===== config.mk =====
export PLATFORM = ihp-sg13g2
export DESIGN_NAME = seq_detect_gen_flat
export DESIGN_NICKNAME = d
export VERILOG_FILES = /design/src/rtl/seq_detect_gen_if.sv /design/src/rtl/seq_detect_gen.sv /design/src/flat_wrapper.sv
export SDC_FILE = /design/constraint.sdc
export NUM_CORES = 1
export LEC_CHECK = 0
export ABC_AREA = 1
export BUFFER_PORTS_ARGS = -buffer_cell sg13g2_buf_1
export CORE_ASPECT_RATIO = 0.5
export CORE_MARGIN = 20
export CORE_UTILIZATION = 23
export CTS_BUF_LIST = sg13g2_buf_4
export DETAILED_ROUTE_END_ITERATION = 7
export SLEW_MARGIN = 10
export SYNTH_ARGS = -nofsm -noshare
export SYNTH_HDL_FRONTEND = slang
export SYNTH_SLANG_ARGS = --single-unit

===== constraint.sdc =====
create_clock -name clk -period 2.7 [get_ports clk]
set_clock_uncertainty 0.05 [all_clocks]
set_input_delay 0.135 -clock clk [delete_from_list [all_inputs] [get_ports clk]]
set_output_delay 0.135 -clock clk [all_outputs]
set_load 0.01 [all_outputs]

===== src/rtl/seq_detect_gen_if.sv =====
// Bus bundle for the serial pattern detector: data/config inputs from the
// receive path and the match/count status returned to it.
interface seq_detect_gen_if #(
    parameter int PAT_W = 4,
    parameter int CNT_W = 8
);
    logic             in;
    logic             in_valid;
    logic             cfg_load;
    logic [PAT_W-1:0] pattern;
    logic             overlap;
    logic             cnt_clr;
    logic             out;
    logic             out_q;
    logic [CNT_W-1:0] match_cnt;
    logic             cnt_sat;

    // Driver side: supplies bits and configuration, observes matches
    modport master (
        output in, in_valid, cfg_load, pattern, overlap, cnt_clr,
        input  out, out_q, match_cnt, cnt_sat
    );

    // Detector side
    modport slave (
        input  in, in_valid, cfg_load, pattern, overlap, cnt_clr,
        output out, out_q, match_cnt, cnt_sat
    );
endinterface


===== src/rtl/seq_detect_gen.sv =====
// Programmable serial bit-pattern detector with overlapping or
// non-overlapping matching, an input-valid qualifier, a Mealy match strobe,
// its registered copy and a saturating match counter with sticky overflow.
module seq_detect_gen #(
    parameter int               PAT_W   = 4,
    parameter int               CNT_W   = 8,
    parameter logic [PAT_W-1:0] PAT_RST = 4'b1011,
    parameter logic             OVL_RST = 1'b1
) (
    input logic              clk,
    input logic              rst,
    seq_detect_gen_if.slave  bus
);
    localparam int               FILL_W   = $clog2(PAT_W);
    localparam logic [FILL_W-1:0] FILL_MAX = FILL_W'(PAT_W - 1);

    typedef enum logic [1:0] {
        EMPTY,
        FILLING,
        ARMED
    } state_t;

    state_t             state_q, state_d;
    logic [FILL_W-1:0]  fill_q, fill_d;
    logic [PAT_W-2:0]   hist_q, hist_d;
    logic [PAT_W-1:0]   pat_q, pat_d;
    logic               ovl_q, ovl_d;
    logic [CNT_W-1:0]   match_cnt_q, match_cnt_d;
    logic               cnt_sat_q, cnt_sat_d;
    logic               out_q_q, out_q_d;

    logic               consume;
    logic               hit;
    logic [PAT_W-1:0]   window;

    // The candidate pattern is the stored history with the current bit appended
    assign window  = {hist_q, bus.in};
    assign consume = bus.in_valid & ~bus.cfg_load;
    assign hit     = consume & (state_q == ARMED) & (window == pat_q);

    assign bus.out       = hit;
    assign bus.out_q     = out_q_q;
    assign bus.match_cnt = match_cnt_q;
    assign bus.cnt_sat   = cnt_sat_q;

    // Next-state: config load restarts detection, consumed bits advance the fill
    always_comb begin
        state_d     = state_q;
        fill_d      = fill_q;
        hist_d      = hist_q;
        pat_d       = pat_q;
        ovl_d       = ovl_q;
        match_cnt_d = match_cnt_q;
        cnt_sat_d   = cnt_sat_q;
        out_q_d     = hit;

        if (bus.cfg_load) begin
            pat_d   = bus.pattern;
            ovl_d   = bus.overlap;
            hist_d  = '0;
            fill_d  = '0;
            state_d = EMPTY;
        end else if (bus.in_valid) begin
            hist_d = window[PAT_W-2:0];
            if (fill_q < FILL_MAX) begin
                fill_d  = fill_q + 1'b1;
                state_d = ((fill_q + 1'b1) == FILL_MAX) ? ARMED : FILLING;
            end else if (hit && !ovl_q) begin
                fill_d  = '0;
                state_d = EMPTY;
            end
        end

        if (bus.cnt_clr) begin
            match_cnt_d = '0;
            cnt_sat_d   = 1'b0;
        end else if (hit) begin
            if (&match_cnt_q) begin
                cnt_sat_d = 1'b1;
            end else begin
                match_cnt_d = match_cnt_q + 1'b1;
            end
        end
    end

    // All state, config and registered outputs, with asynchronous reset
    always_ff @(posedge clk or negedge rst) begin
        if (!rst) begin
            state_q     <= EMPTY;
            fill_q      <= '0;
            hist_q      <= '0;
            pat_q       <= PAT_RST;
            ovl_q       <= OVL_RST;
            match_cnt_q <= '0;
            cnt_sat_q   <= 1'b0;
            out_q_q     <= 1'b0;
        end else begin
            state_q     <= state_d;
            fill_q      <= fill_d;
            hist_q      <= hist_d;
            pat_q       <= pat_d;
            ovl_q       <= ovl_d;
            match_cnt_q <= match_cnt_d;
            cnt_sat_q   <= cnt_sat_d;
            out_q_q     <= out_q_d;
        end
    end
endmodule


===== src/flat_wrapper.sv =====
// flat-port wrapper written by rule: the top's interface ports become plain ports
module seq_detect_gen_flat 
#(
    parameter int               PAT_W   = 4,
    parameter int               CNT_W   = 8,
    parameter logic [PAT_W-1:0] PAT_RST = 4'b1011,
    parameter logic             OVL_RST = 1'b1
)
  (clk, rst, bus_in, bus_in_valid, bus_cfg_load, bus_pattern, bus_overlap, bus_cnt_clr, bus_out, bus_out_q, bus_match_cnt, bus_cnt_sat);
  seq_detect_gen_if #(.PAT_W(PAT_W), .CNT_W(CNT_W)) bus_i ();
  input logic clk;
  input logic rst;
  input wire logic [$bits(bus_i.in)-1:0] bus_in;
  input wire logic [$bits(bus_i.in_valid)-1:0] bus_in_valid;
  input wire logic [$bits(bus_i.cfg_load)-1:0] bus_cfg_load;
  input wire logic [$bits(bus_i.pattern)-1:0] bus_pattern;
  input wire logic [$bits(bus_i.overlap)-1:0] bus_overlap;
  input wire logic [$bits(bus_i.cnt_clr)-1:0] bus_cnt_clr;
  output wire logic [$bits(bus_i.out)-1:0] bus_out;
  output wire logic [$bits(bus_i.out_q)-1:0] bus_out_q;
  output wire logic [$bits(bus_i.match_cnt)-1:0] bus_match_cnt;
  output wire logic [$bits(bus_i.cnt_sat)-1:0] bus_cnt_sat;
  assign bus_i.in = bus_in;
  assign bus_i.in_valid = bus_in_valid;
  assign bus_i.cfg_load = bus_cfg_load;
  assign bus_i.pattern = bus_pattern;
  assign bus_i.overlap = bus_overlap;
  assign bus_i.cnt_clr = bus_cnt_clr;
  assign bus_out = bus_i.out;
  assign bus_out_q = bus_i.out_q;
  assign bus_match_cnt = bus_i.match_cnt;
  assign bus_cnt_sat = bus_i.cnt_sat;
  seq_detect_gen #(.PAT_W(PAT_W), .CNT_W(CNT_W), .PAT_RST(PAT_RST), .OVL_RST(OVL_RST)) u_core (.clk(clk), .rst(rst), .bus(bus_i));
endmodule

Word level (Yosys, flattened, before mapping)
Index checks and enable logic that the tools add are counted.
Operators by class
  $add $sub $neg: 2
  magnitude comparators: 1
  eq/ne operators: 4
  mux-type cells: 16
  bitwise gates (word level): 4
  reductions and logical operators: 10
Operators with widths (number)
  two-way mux 8 bit: 3
  two-way mux 2 bit: 8
  adder 8 x 1 -> 8 bit (second input constant): 1
  AND reduction 8 bit: 1
  two-way mux 3 bit: 2
  AND reduction 2 bit: 3
  nonzero test 2 bit: 3
  equality test 2 bit (second input constant): 2
  equality test 4 bit: 1
  bitwise AND 1 bit: 3
  two-way mux 1 bit: 3
  nonzero test 3 bit: 1
  adder 2 x 1 -> 2 bit (second input constant): 1
  less-than comparator 2 bit (second input constant): 1
  inequality test 2 bit (second input constant): 1
  logical AND 1 bit: 1
  logical NOT 1 bit: 1
  inverter 1 bit: 1
Word-level totals
  flip-flop bits (word level): 22
  input bits: 11
  output and inout port bits: 11

Depth between registers and ports, before layout
Gate-level depths: netlist of the first run.
  depth in word-level cells: 9
  gate-level depth with buffers: 9

Worst setup path before layout of the first run
No wires, ideal clock.
  path kind: register to register
  from: register u_core.match_cnt_q[0], in the netlist u_core.bus.match_cnt[0]
  to: register u_core.match_cnt_q[5], in the netlist u_core.bus.match_cnt[5]
  library setup time: 119 ps
  arrival time: 954 ps
  data required time: 2531 ps
  setup slack: 1577 ps
  stages on the path, launching flop included: 8
  path buffers: 0
  period minus slack after synthesis: 1123 ps
  cells stage by stage: dfrbpq_1 -> nand3_1 -> nor3_2 -> nand4_1 -> nand2_2 -> nand2_2 -> nand2_1 -> nand2_1
On the way
  longest elaborated chain between the ends: 4
Ends and longest elaborated chain
  start, declared: RTL line seq_detect_gen.sv:28  | logic [CNT_W-1:0] match_cnt_q, match_cnt_d;
  start signal, assigned: RTL line seq_detect_gen.sv:103  | match_cnt_q <= match_cnt_d;
  adder 8 x 1 -> 8 bit: RTL line seq_detect_gen.sv:81  | match_cnt_d = match_cnt_q + 1'b1;
  two-way mux 8 bit: RTL line seq_detect_gen.sv:78  | if (&match_cnt_q) begin
  two-way mux 8 bit: RTL line seq_detect_gen.sv:77  | end else if (hit) begin
  two-way mux 8 bit: RTL line seq_detect_gen.sv:74  | if (bus.cnt_clr) begin
Parallel ways exist; a longest one is shown, timed or not. The select of a mux whose other input is x is not followed.
A chain may end at the register's enable or synchronous reset.

Worst setup path in the final report of the first run
  from: register u_core.match_cnt_q[0], in the netlist u_core.bus.match_cnt[0]
  to: register u_core.match_cnt_q[1], in the netlist u_core.bus.match_cnt[1]
The elaborated chain is that of the path after synthesis.

==> reports/results.tsv, run 1 <==
stage	metric	value	unit
pwr	Comb power frac	0.051	
clocking	CTS tree	built	
worst_setup_path	Worst setup EP type	flip-flop	
die	die area	18000	um2
clocking	post-cts resize count	0	
layout	Syn-to-layout area delta	12.6	%
route	drt wl/cell	21.3	um
clocking	postcts setup bufs	0	
worst_setup_path	R2R depth	7	
pwr	sequential share of power	0.729	
min_path	Hold Crit Class	input port to flip-flop	
min_path	Hold Path End	u_core.pat_q[0]	
layout	final net count	169	
die	Die Y-Extent	105	um
route	final routed DRC violation total	0	
pwr	Int Power	0.537	mW
die	core box area	7900	um2
route	final WL	3360	um
synth	simple-gate share of the synthesized area	0.304	
layout	Finished Cell Area	2220	um2
layout	Diodes inserted	0	
timing	max-fanout violation count	0	
die	Die Width	171	um
synth	Post-Synthesis Cell Area	1970	um2
layout	Filler Cells Inserted	551	
timing	final hold vios	0	
pwr	PwrDens	285	nW/um2
global_route	largest net degree at the start of global routing	9	
clocking	Root Buffer	buf_4	
timing	fin. max-slew vios	0	
timing	WHS	0.0186	ns
die	# IOs	22	
global_route	global-route wire length before repair	5700	um
synth	Syn Nets	139	
die	Row Count	16	
min_path	Hold Crit Start	bus_pattern[0]	
worst_setup_path	Reg2Reg Setup Slack	1.42	ns
worst_setup_path	reg2reg start	u_core.bus.match_cnt[0]	
worst_setup_path	kind of critical path	flip-flop to flip-flop	
synth	post-synthesis xor/xnor area fraction	0.0369	
timing	TNS Setup	0	ns
global_route	initial antenna violation count	0	
job	MaxCap Viol Count	0	
route	via count	885	
synth	largest family of logic cells by synthesized area	simple AND/OR/NAND/NOR gates	
timing	period utilization	0.474	
route	DR pass1 iterations	4	
clocking	CTS Buffer Depth	2	
clocking	CTS sink cnt	22	
layout	most common cell after layout, fill and taps aside	buf_1	
clocking	cts hold-fix bufs	0	
pwr	peak supply drop	1.16	mV
worst_setup_path	CP arrival	1.30	ns
global_route	vias in the first global route	955	
worst_setup_path	CP required	2.72	ns
route	Via density	5.60	
synth	#FFs+latches synth	22	
synth	Seq/Total Area, Yosys	0.547	
layout	register area	1080	um2
timing	Achievable Freq	0.782	GHz
synth	complex-gate fraction of the synthesized area	0.0479	
synth	post-synthesis mux area share	0.00922	
placement	Post-DP Area	2130	um2
timing	Max-slew headroom	0.867	
timing	RSZ-0062 raised after global routing	no	
layout	highest-count cells in the layout ignoring fill and taps	26 x buf_1, 25 x nand2_1, 22 x dfrbpq_1	
pwr	P_sw	0.0933	mW
placement	PortBufs	21	
route	ANT nets after route	0	
die	n_taps	0	
route	Iteration-0 DRC Markers	27	
timing	Setup violations, final	0	
global_route	total track usage	0.0283	
worst_setup_path	end of the worst register-to-register path	u_core.bus.match_cnt[1]	
layout	area of the multi-input gates	784	um2
worst_setup_path	CP startpoint kind	flip-flop	
clocking	clock buffers created by TritonCTS	5	
placement	hpwl dp	2730	um
die	starting density of the core	0.249	
clocking	Clock transition at path regs	0.04	ns
pwr	switching part of the total power	0.148	
pwr	clock network power share	0.220	
synth	syn_area_per_cell	15.4	um2
timing	Tmin final	1.28	ns
clocking	Worst-Skew Late Latency	0.19	ns
placement	GP Congestion	0.453	
status	status	finished clean	
synth	Cell variety after synth	21	
synth	synth warn	1	
layout	ratio of cells with drive above 1 in the final layout	0.0570	
worst_setup_path	CP Max Fanout	8	
synth	post-synthesis cell count	128	
clocking	CTS H-tree lvls	2	
pwr	Leakage	360	nW
min_path	worst hold path cell count	2	
timing	Slew @ Worst Pin	0.334	ns
global_route	Overflow after GRT	0	
==> kinds of logic (layout without fill, tap and decap cells) <==
family	after synthesis	count (layout)
muxes	1	1
and+or+nand+nor	72	72
DFF	22	22
buffers and inverters	18	48
AOI/OAI and AO/OA	10	10
xor gates and xnor gates	5	5
==> Yosys cell counts (all sizes together) <==
cell,instances,share of area
buf,3,0.012
and2,1,0.0046
nor2,14,0.052
a21o,1,0.0065
nand3,15,0.069
o21ai,3,0.014
nor4,1,0.0055
nor3,10,0.050
dfrbpq,22,0.55
nand2,27,0.10
xnor2,3,0.022
xor2,2,0.015
a21oi,6,0.028
mux2,1,0.0092
inv,15,0.042
nand2b,2,0.0092
nand4,2,0.011
==> worst max-delay path: stages (launching register included) <==
cell,delay [ns]
dfrbpq_1,0.23
nand3_1,0.17
nor3_2,0.14
nand4_1,0.23
nand2_2,0.15
nand2_2,0.09
nand2_1,0.05
nand2_1,0.04
==> metrics by stage <==
stage | total power [mW] | worst slack [ns] | cells | util
2_1_floorplan | 0.483 | 1.58 | 128 | -
3_3_place_gp | 0.496 | 1.40 | 151 | 0.270
3_5_place_dp | 0.498 | 1.38 | 151 | 0.270
4_1_cts | 0.636 | 1.42 | 158 | 0.281
5_1_grt | 0.657 | 1.30 | 158 | 0.281
6_report | 0.631 | 1.42 | 158 | 0.281
==> final cells by class <==
| class | instances | share of cell area |
|---|---|---|
| Timing Repair Buffer | 26 | 0.0851 |
| Multi-Input combinational cell | 88 | 0.354 |
| Sequential cell | 22 | 0.486 |
| Inverter | 15 | 0.0376 |
| Clock buffer | 5 | 0.0327 |
| Clock inverter | 2 | 0.00491 |
==> how the worst max path moves through the flow <==
stage	startpoint	slack, ns	cells past startpoint	to
CTS	u_core.bus.match_cnt[0]	1.42	7	u_core.bus.match_cnt[1]
floorplan	u_core.bus.match_cnt[0]	1.58	7	u_core.bus.match_cnt[5]
global route	u_core.bus.match_cnt[1]	1.30	7	u_core.bus.match_cnt[1]
finish	u_core.bus.match_cnt[0]	1.42	7	u_core.bus.match_cnt[1]
global placement	bus_cfg_load	1.40	9	u_core.bus.match_cnt[5]
detailed placement	bus_cfg_load	1.38	9	u_core.bus.match_cnt[1]
==> routing by layer <==
metal	GRT usage	wire length (um)
Metal5	0	0
Metal4	0	15
Metal3	0.0411	1300
Metal2	0.0767	2040
==> flip-flops by register name, indices dropped and copies added, names as in the netlist <==
name / count
u_core.ovl_q: 1
u_core.bus.cnt_sat: 1
u_core.pat_q: 4
u_core.state_q: 2
u_core.bus.out_q: 1
u_core.fill_q: 2
u_core.bus.match_cnt: 8
u_core.hist_q: 3
==> power by group through the flow <==
stage / combinational, mW / sequential, mW / clock (mW)
final: 0.0324 / 0.460 / 0.139
after global routing: 0.0377 / 0.461 / 0.158
after CTS: 0.0330 / 0.460 / 0.143
after detailed placement: 0.0328 / 0.465 / 0
after global placement: 0.0318 / 0.465 / 0
after floorplan: 0.0197 / 0.463 / 0
Power figures use the tool's default switching activity.
==> run 2, diff against run 1 <==
==> constraint.sdc (replaced) <==
create_clock -name clk -period 1 [get_ports clk]
set_clock_uncertainty 0.05 [all_clocks]
set_input_delay 0.05 -clock clk [delete_from_list [all_inputs] [get_ports clk]]
set_output_delay 0.05 -clock clk [all_outputs]
set_load 0.01 [all_outputs]
==> reports/results.tsv, run 2 (synthesis gave the netlist of run 1 again) <==
stage	metric	value	unit
layout	most common cell after layout, fill and taps aside	buf_1	
route	final routed DRC violation total	0	
route	DR pass1 iterations	4	
worst_setup_path	reg2reg start	u_core.hist_q[0]	
placement	PortBufs	21	
worst_setup_path	CP startpoint kind	flip-flop	
route	Metal3 wire length	1500	um
die	Die Y-Extent	105	um
worst_setup_path	Worst setup EP type	flip-flop	
worst_setup_path	end of the worst register-to-register path	u_core.bus.match_cnt[7]	
timing	RSZ-0062 raised after global routing	yes	
job	MaxCap Viol Count	0	
timing	min setup slack post-route	-0.0633	ns
worst_setup_path	critical path endpoint	u_core.bus.match_cnt[7]	
timing	period utilization	1.06	
die	Die Width	171	um
worst_setup_path	CP cell instances	xnor2_1, nor3_2, and2_1, buf_2, buf_1, nand3_1, a21oi_1	
layout	final net count	213	
worst_setup_path	Crit path largest cell delay	0.19	ns
die	starting density of the core	0.249	
global_route	initial antenna violation count	0	
clocking	CTS tree	built	
route	Iteration-0 DRC Markers	40	
min_path	Hold Crit Class	input port to flip-flop	
status	status	complete, but fails checks	
layout	ratio of cells with drive above 1 in the final layout	0.149	
die	n_taps	0	
pwr	switching part of the total power	0.158	
global_route	total track usage	0.0304	
pwr	PwrDens	661	nW/um2
clocking	CTS sink cnt	22	
pwr	sequential share of power	0.708	
placement	GP Congestion	0.453	
clocking	CTS H-tree lvls	2	
worst_setup_path	Reg2Reg Setup Slack	-0.06	ns
die	die area	18000	um2
route	drt wl/cell	19.1	um
die	Row Count	16	
clocking	Clock transition at path regs	0.04	ns
route	ANT nets after route	0	
route	wire length on Metal2	2310	um
worst_setup_path	CP arrival	1.08	ns
clocking	Root Buffer	buf_4	
global_route	largest net degree at the start of global routing	9	
layout	Finished Cell Area	2660	um2
layout	highest-count cells in the layout ignoring fill and taps	56 x buf_1, 21 x nand2_1, 16 x inv_1, 16 x dfrbpq_1, 15 x nand3_1	
route	via count	1060	
layout	Syn-to-layout area delta	34.9	%
placement	hpwl dp	2860	um
timing	Max-slew headroom	0.918	
status	violated checks	setup timing	
layout	max reg flops	8	
worst_setup_path	worst setup path startpoint	u_core.hist_q[0]	
placement	Placed Cells	175	
global_route	vias in the first global route	1102	
clocking	Worst-Skew Late Latency	0.19	ns
timing	WHS	0.0193	ns
clocking	CTS Buffer Depth	2	
pwr	Int Power	1.48	mW
pwr	peak supply drop	8.26	mV
layout	Diodes inserted	0	
layout	Filler Cells Inserted	519	
timing	Slew @ Worst Pin	0.206	ns
pwr	Comb power frac	0.072	
route	Metal4 routed wirelength	55	um
route	Via density	5.25	
timing	final hold vios	0	
pwr	Leakage	338	nW
worst_setup_path	kind of critical path	flip-flop to flip-flop	
clocking	clock buffers created by TritonCTS	5	
worst_setup_path	CP required	1.01	ns
pwr	P_sw	0.277	mW
timing	Tmin final	1.06	ns
route	final WL	3860	um
layout	Final Util	0.336	
timing	fin. max-slew vios	0	
pwr	clock network power share	0.220	
global_route	global-route wire length before repair	6240	um
worst_setup_path	CP max-delay cell	dfrbpq_1	
worst_setup_path	R2R depth	7	
die	core box area	7900	um2
timing	max-fanout violation count	0	
layout	Post-Layout Cell Count	202	
worst_setup_path	CP Max Fanout	4	
timing	Setup violations, final	11	
global_route	Overflow after GRT	0	
route	DR top layer	Metal4	
placement	Post-DP Area	2320	um2
timing	Achievable Freq	0.940	GHz
die	# IOs	22	
run 2: changes by cell type in the layout (fill, tap and decap cells not counted), moves of 4 or more:
cell,previous run,this run
dlygate4sd3_1,0,6
buf_2,0,8
nand2_1,25,21
buf_1,26,56
dfrbpq_2,0,6
dfrbpq_1,22,16
nand2_2,2,6
run 2: layer usage:
metal / global-route usage / vias up
Metal1: - / 580
Metal2: 0.0827 / 472
Metal3: 0.0440 / 8
Metal4: 0 / 0
Metal5: 0 / -
run 2: per-stage QoR:
step	worst slack [ns]	setup TNS [ns]	power, mW
3_3_place_gp	-0.0828	-0.535	1.35
2_1_floorplan	-0.122	-0.752	1.30
6_report	-0.0633	-0.538	1.76
4_1_cts	-0.0791	-0.532	1.75
3_5_place_dp	-0.100	-0.584	1.35
5_1_grt	-0.163	-1.74	1.81
run 2: area by class of cell:
cell class              count  area (um2)  share of cell area
clock inverters             2        10.9             0.00410
inverters                  15        83.5              0.0314
multi-input cells          88         824               0.310
flip-flops and latches     22        1090               0.410
repair buffers             70         577               0.217
clock buffers               5        72.6              0.0273
run 2: repair_timing:
item                       4_1_cts  5_1_grt
setup endpoints to repair       14       14
hold endpoints to repair         6        0
gates cloned                     0        0
resized for setup                8        7
setup buffers                    3       11
pin swaps                        5        9
hold buffers                     6        0
run 2: worst min path at each step:
stage / from / to / slack [ns] / cells after the start
2_1_floorplan: bus_overlap / u_core.ovl_q / 0.07 / 1
3_3_place_gp: bus_overlap / u_core.ovl_q / 0.13 / 2
3_5_place_dp: bus_pattern[1] / u_core.pat_q[1] / 0.13 / 2
4_1_cts: bus_in_valid / u_core.hist_q[1] / 0.006 / 3
5_1_grt: bus_in_valid / u_core.hist_q[1] / 0.03 / 3
6_report: bus_in_valid / u_core.hist_q[1] / 0.02 / 3
run 2: power groups by stage:
stage	clock network, mW	logic (mW)	registers [mW]
final	0.386	0.126	1.24
after global routing	0.425	0.141	1.25
after CTS	0.398	0.115	1.24
after detailed placement	0	0.0965	1.26
after global placement	0	0.0964	1.25
after floorplan	0	0.0530	1.25
run 2: worst max-delay path, delay by kind of cell, from the launching register on:
family	cells	cell delay (ns)
XOR/XNOR	1	0.12
AND/OR/NAND/NOR	3	0.32
AO/OA/AOI/OAI	1	0.08
buffers and inverters	2	0.17
flip-flops	1	0.19
==> run 3, diff against run 2 <==
--- a/config.mk
+++ b/config.mk
@@ -16,3 +16,4 @@
 export SYNTH_ARGS = -nofsm -noshare
 export SYNTH_HDL_FRONTEND = slang
 export SYNTH_SLANG_ARGS = --single-unit
+export TNS_END_PERCENT = 50
==> reports/results.tsv, run 3 (synthesis gave the netlist of run 1 again) <==
stage	metric	value	unit
status	status	complete, but fails checks	
status	violated checks	setup timing	
die	# IOs	22	
global_route	Overflow after GRT	0	
timing	period utilization	1.15	
route	Iteration-0 DRC Markers	58	
worst_setup_path	Reg2Reg Setup Slack	-0.15	ns
layout	final net count	213	
pwr	Leakage	340	nW
layout	ratio of cells with drive above 1 in the final layout	0.183	
clocking	CTS H-tree lvls	2	
die	n_taps	0	
route	drt wl/cell	20.4	um
timing	Slew @ Worst Pin	0.208	ns
global_route	largest net degree at the start of global routing	9	
placement	PortBufs	21	
worst_setup_path	R2R depth	8	
layout	most common cell after layout, fill and taps aside	buf_1	
worst_setup_path	Worst setup EP type	flip-flop	
route	via count	1099	
die	starting density of the core	0.249	
die	core box area	7900	um2
worst_setup_path	CP arrival	1.18	ns
placement	Post-DP Area	2320	um2
die	Row Count	16	
timing	RSZ-0062 raised after global routing	yes	
global_route	total track usage	0.0314	
global_route	global-route wire length before repair	6410	um
die	Die Width	171	um
layout	highest-count cells in the layout ignoring fill and taps	58 x buf_1, 19 x nand2_1, 15 x inv_1, 15 x nand3_1	
route	Metal4 routed wirelength	94	um
worst_setup_path	reg2reg start	u_core.pat_q[3]	
global_route	initial antenna violation count	0	
timing	Tmin final	1.15	ns
timing	final hold vios	0	
route	final WL	4110	um
placement	hpwl dp	2880	um
clocking	CTS tree	built	
placement	GP Congestion	0.453	
placement	worst slack at placement	-0.108	ns
timing	fin. max-slew vios	0	
clocking	CTS Buffer Depth	2	
clocking	Root Buffer	buf_4	
worst_setup_path	end of the worst register-to-register path	u_core.bus.match_cnt[2]	
route	final routed DRC violation total	0	
clocking	CTS sink cnt	22	
pwr	peak supply drop	9.56	mV
min_path	Hold Path End	u_core.hist_q[1]	
clocking	Clock transition at path regs	0.05	ns
layout	Syn-to-layout area delta	36.9	%
timing	Max-slew headroom	0.917	
worst_setup_path	kind of critical path	flip-flop to flip-flop	
global_route	vias in the first global route	1074	
die	die area	18000	um2
timing	Achievable Freq	0.869	GHz
layout	Diodes inserted	0	
min_path	Hold Crit Class	input port to flip-flop	
route	DR pass1 iterations	4	
route	Metal3 wire length	1560	um
timing	min setup slack post-route	-0.150	ns
timing	Setup violations, final	14	
pwr	PwrDens	652	nW/um2
worst_setup_path	CP startpoint kind	flip-flop	
layout	max reg flops	8	
timing	max-fanout violation count	0	
route	ANT nets after route	0	
layout	Finished Cell Area	2690	um2
route	wire length on Metal2	2460	um
clocking	clock buffers created by TritonCTS	5	
die	Die Y-Extent	105	um
timing	WHS	0.0286	ns
min_path	Hold Crit Start	bus_in_valid	
worst_setup_path	CP Max Fanout	7	
clocking	Worst-Skew Late Latency	0.19	ns
worst_setup_path	CP required	1.03	ns
job	MaxCap Viol Count	0	
min_path	worst hold path cell count	3	
route	Via density	5.44	
run 3: changes by cell type in the layout (fill, tap and decap cells not counted), moves of 2 or more:
cell | before | now
buf_1 | 56 | 58
buf_2 | 8 | 5
dfrbpq_1 | 16 | 13
dfrbpq_2 | 6 | 9
nand2_1 | 21 | 19
nand2_2 | 6 | 8
run 3: layout make-up:
class                      count  area (um2)
multi-input combinational     88         844
sequential                    22        1090
timing repair buffer          70         588
clock buffer                   5        72.6
inverter                      15        85.3
fill                         504        5200
clock inverter                 2        10.9
run 3: worst max path at each step:
stage	slack, ns	start	end
after detailed placement	-0.11	u_core.bus.match_cnt[2]	u_core.bus.match_cnt[4]
after global placement	-0.08	u_core.bus.match_cnt[2]	u_core.bus.match_cnt[1]
after floorplan	-0.12	u_core.bus.match_cnt[0]	u_core.bus.match_cnt[5]
after CTS	-0.09	u_core.hist_q[1]	u_core.bus.match_cnt[1]
final	-0.15	u_core.pat_q[3]	u_core.bus.match_cnt[2]
after global routing	-0.25	u_core.bus.match_cnt[1]	u_core.bus.match_cnt[6]
run 3: report_power, final:
| group | total [mW] | switching (mW) | internal [mW] |
|---|---|---|---|
| clock | 0.387 | 0.196 | 0.190 |
| sequential | 1.25 | 0.0169 | 1.23 |
| combinational | 0.123 | 0.0639 | 0.0588 |
run 3: per-stage QoR:
step	cells	utilization	TNS [ns]	power [mW]
after detailed placement	175	0.293	-0.754	1.35
after global routing	202	0.341	-2.56	1.82
after floorplan	128	-	-0.752	1.30
after global placement	175	0.293	-0.561	1.35
final	202	0.341	-1.44	1.76
after CTS	194	0.327	-0.699	1.75
run 3: layer usage:
metal,track usage,vias to the layer above,part of all wire
Metal1,-,582,-
Metal2,0.0864,497,0.60
Metal4,0,0,0.023
Metal3,0.0448,20,0.38
Metal5,0,-,0
run 3: timing repair:
item                                    CTS  global route
resized for setup                         9            15
endpoints found under the setup margin   14            14
hold endpoints to repair                  6             0
pin swaps                                 9             8
cloned                                    0             0
setup buffers                             6             8
hold buffers                              6             0
run 3: critical path, cell delays in order, from the launching register on:
cell and delay (ns):
dfrbpq_1 0.19, xnor2_1 0.12, nor3_2 0.12, and2_2 0.14
buf_1 0.09, nand2_2 0.12, buf_1 0.11, nand3_1 0.04
nand2_1 0.05
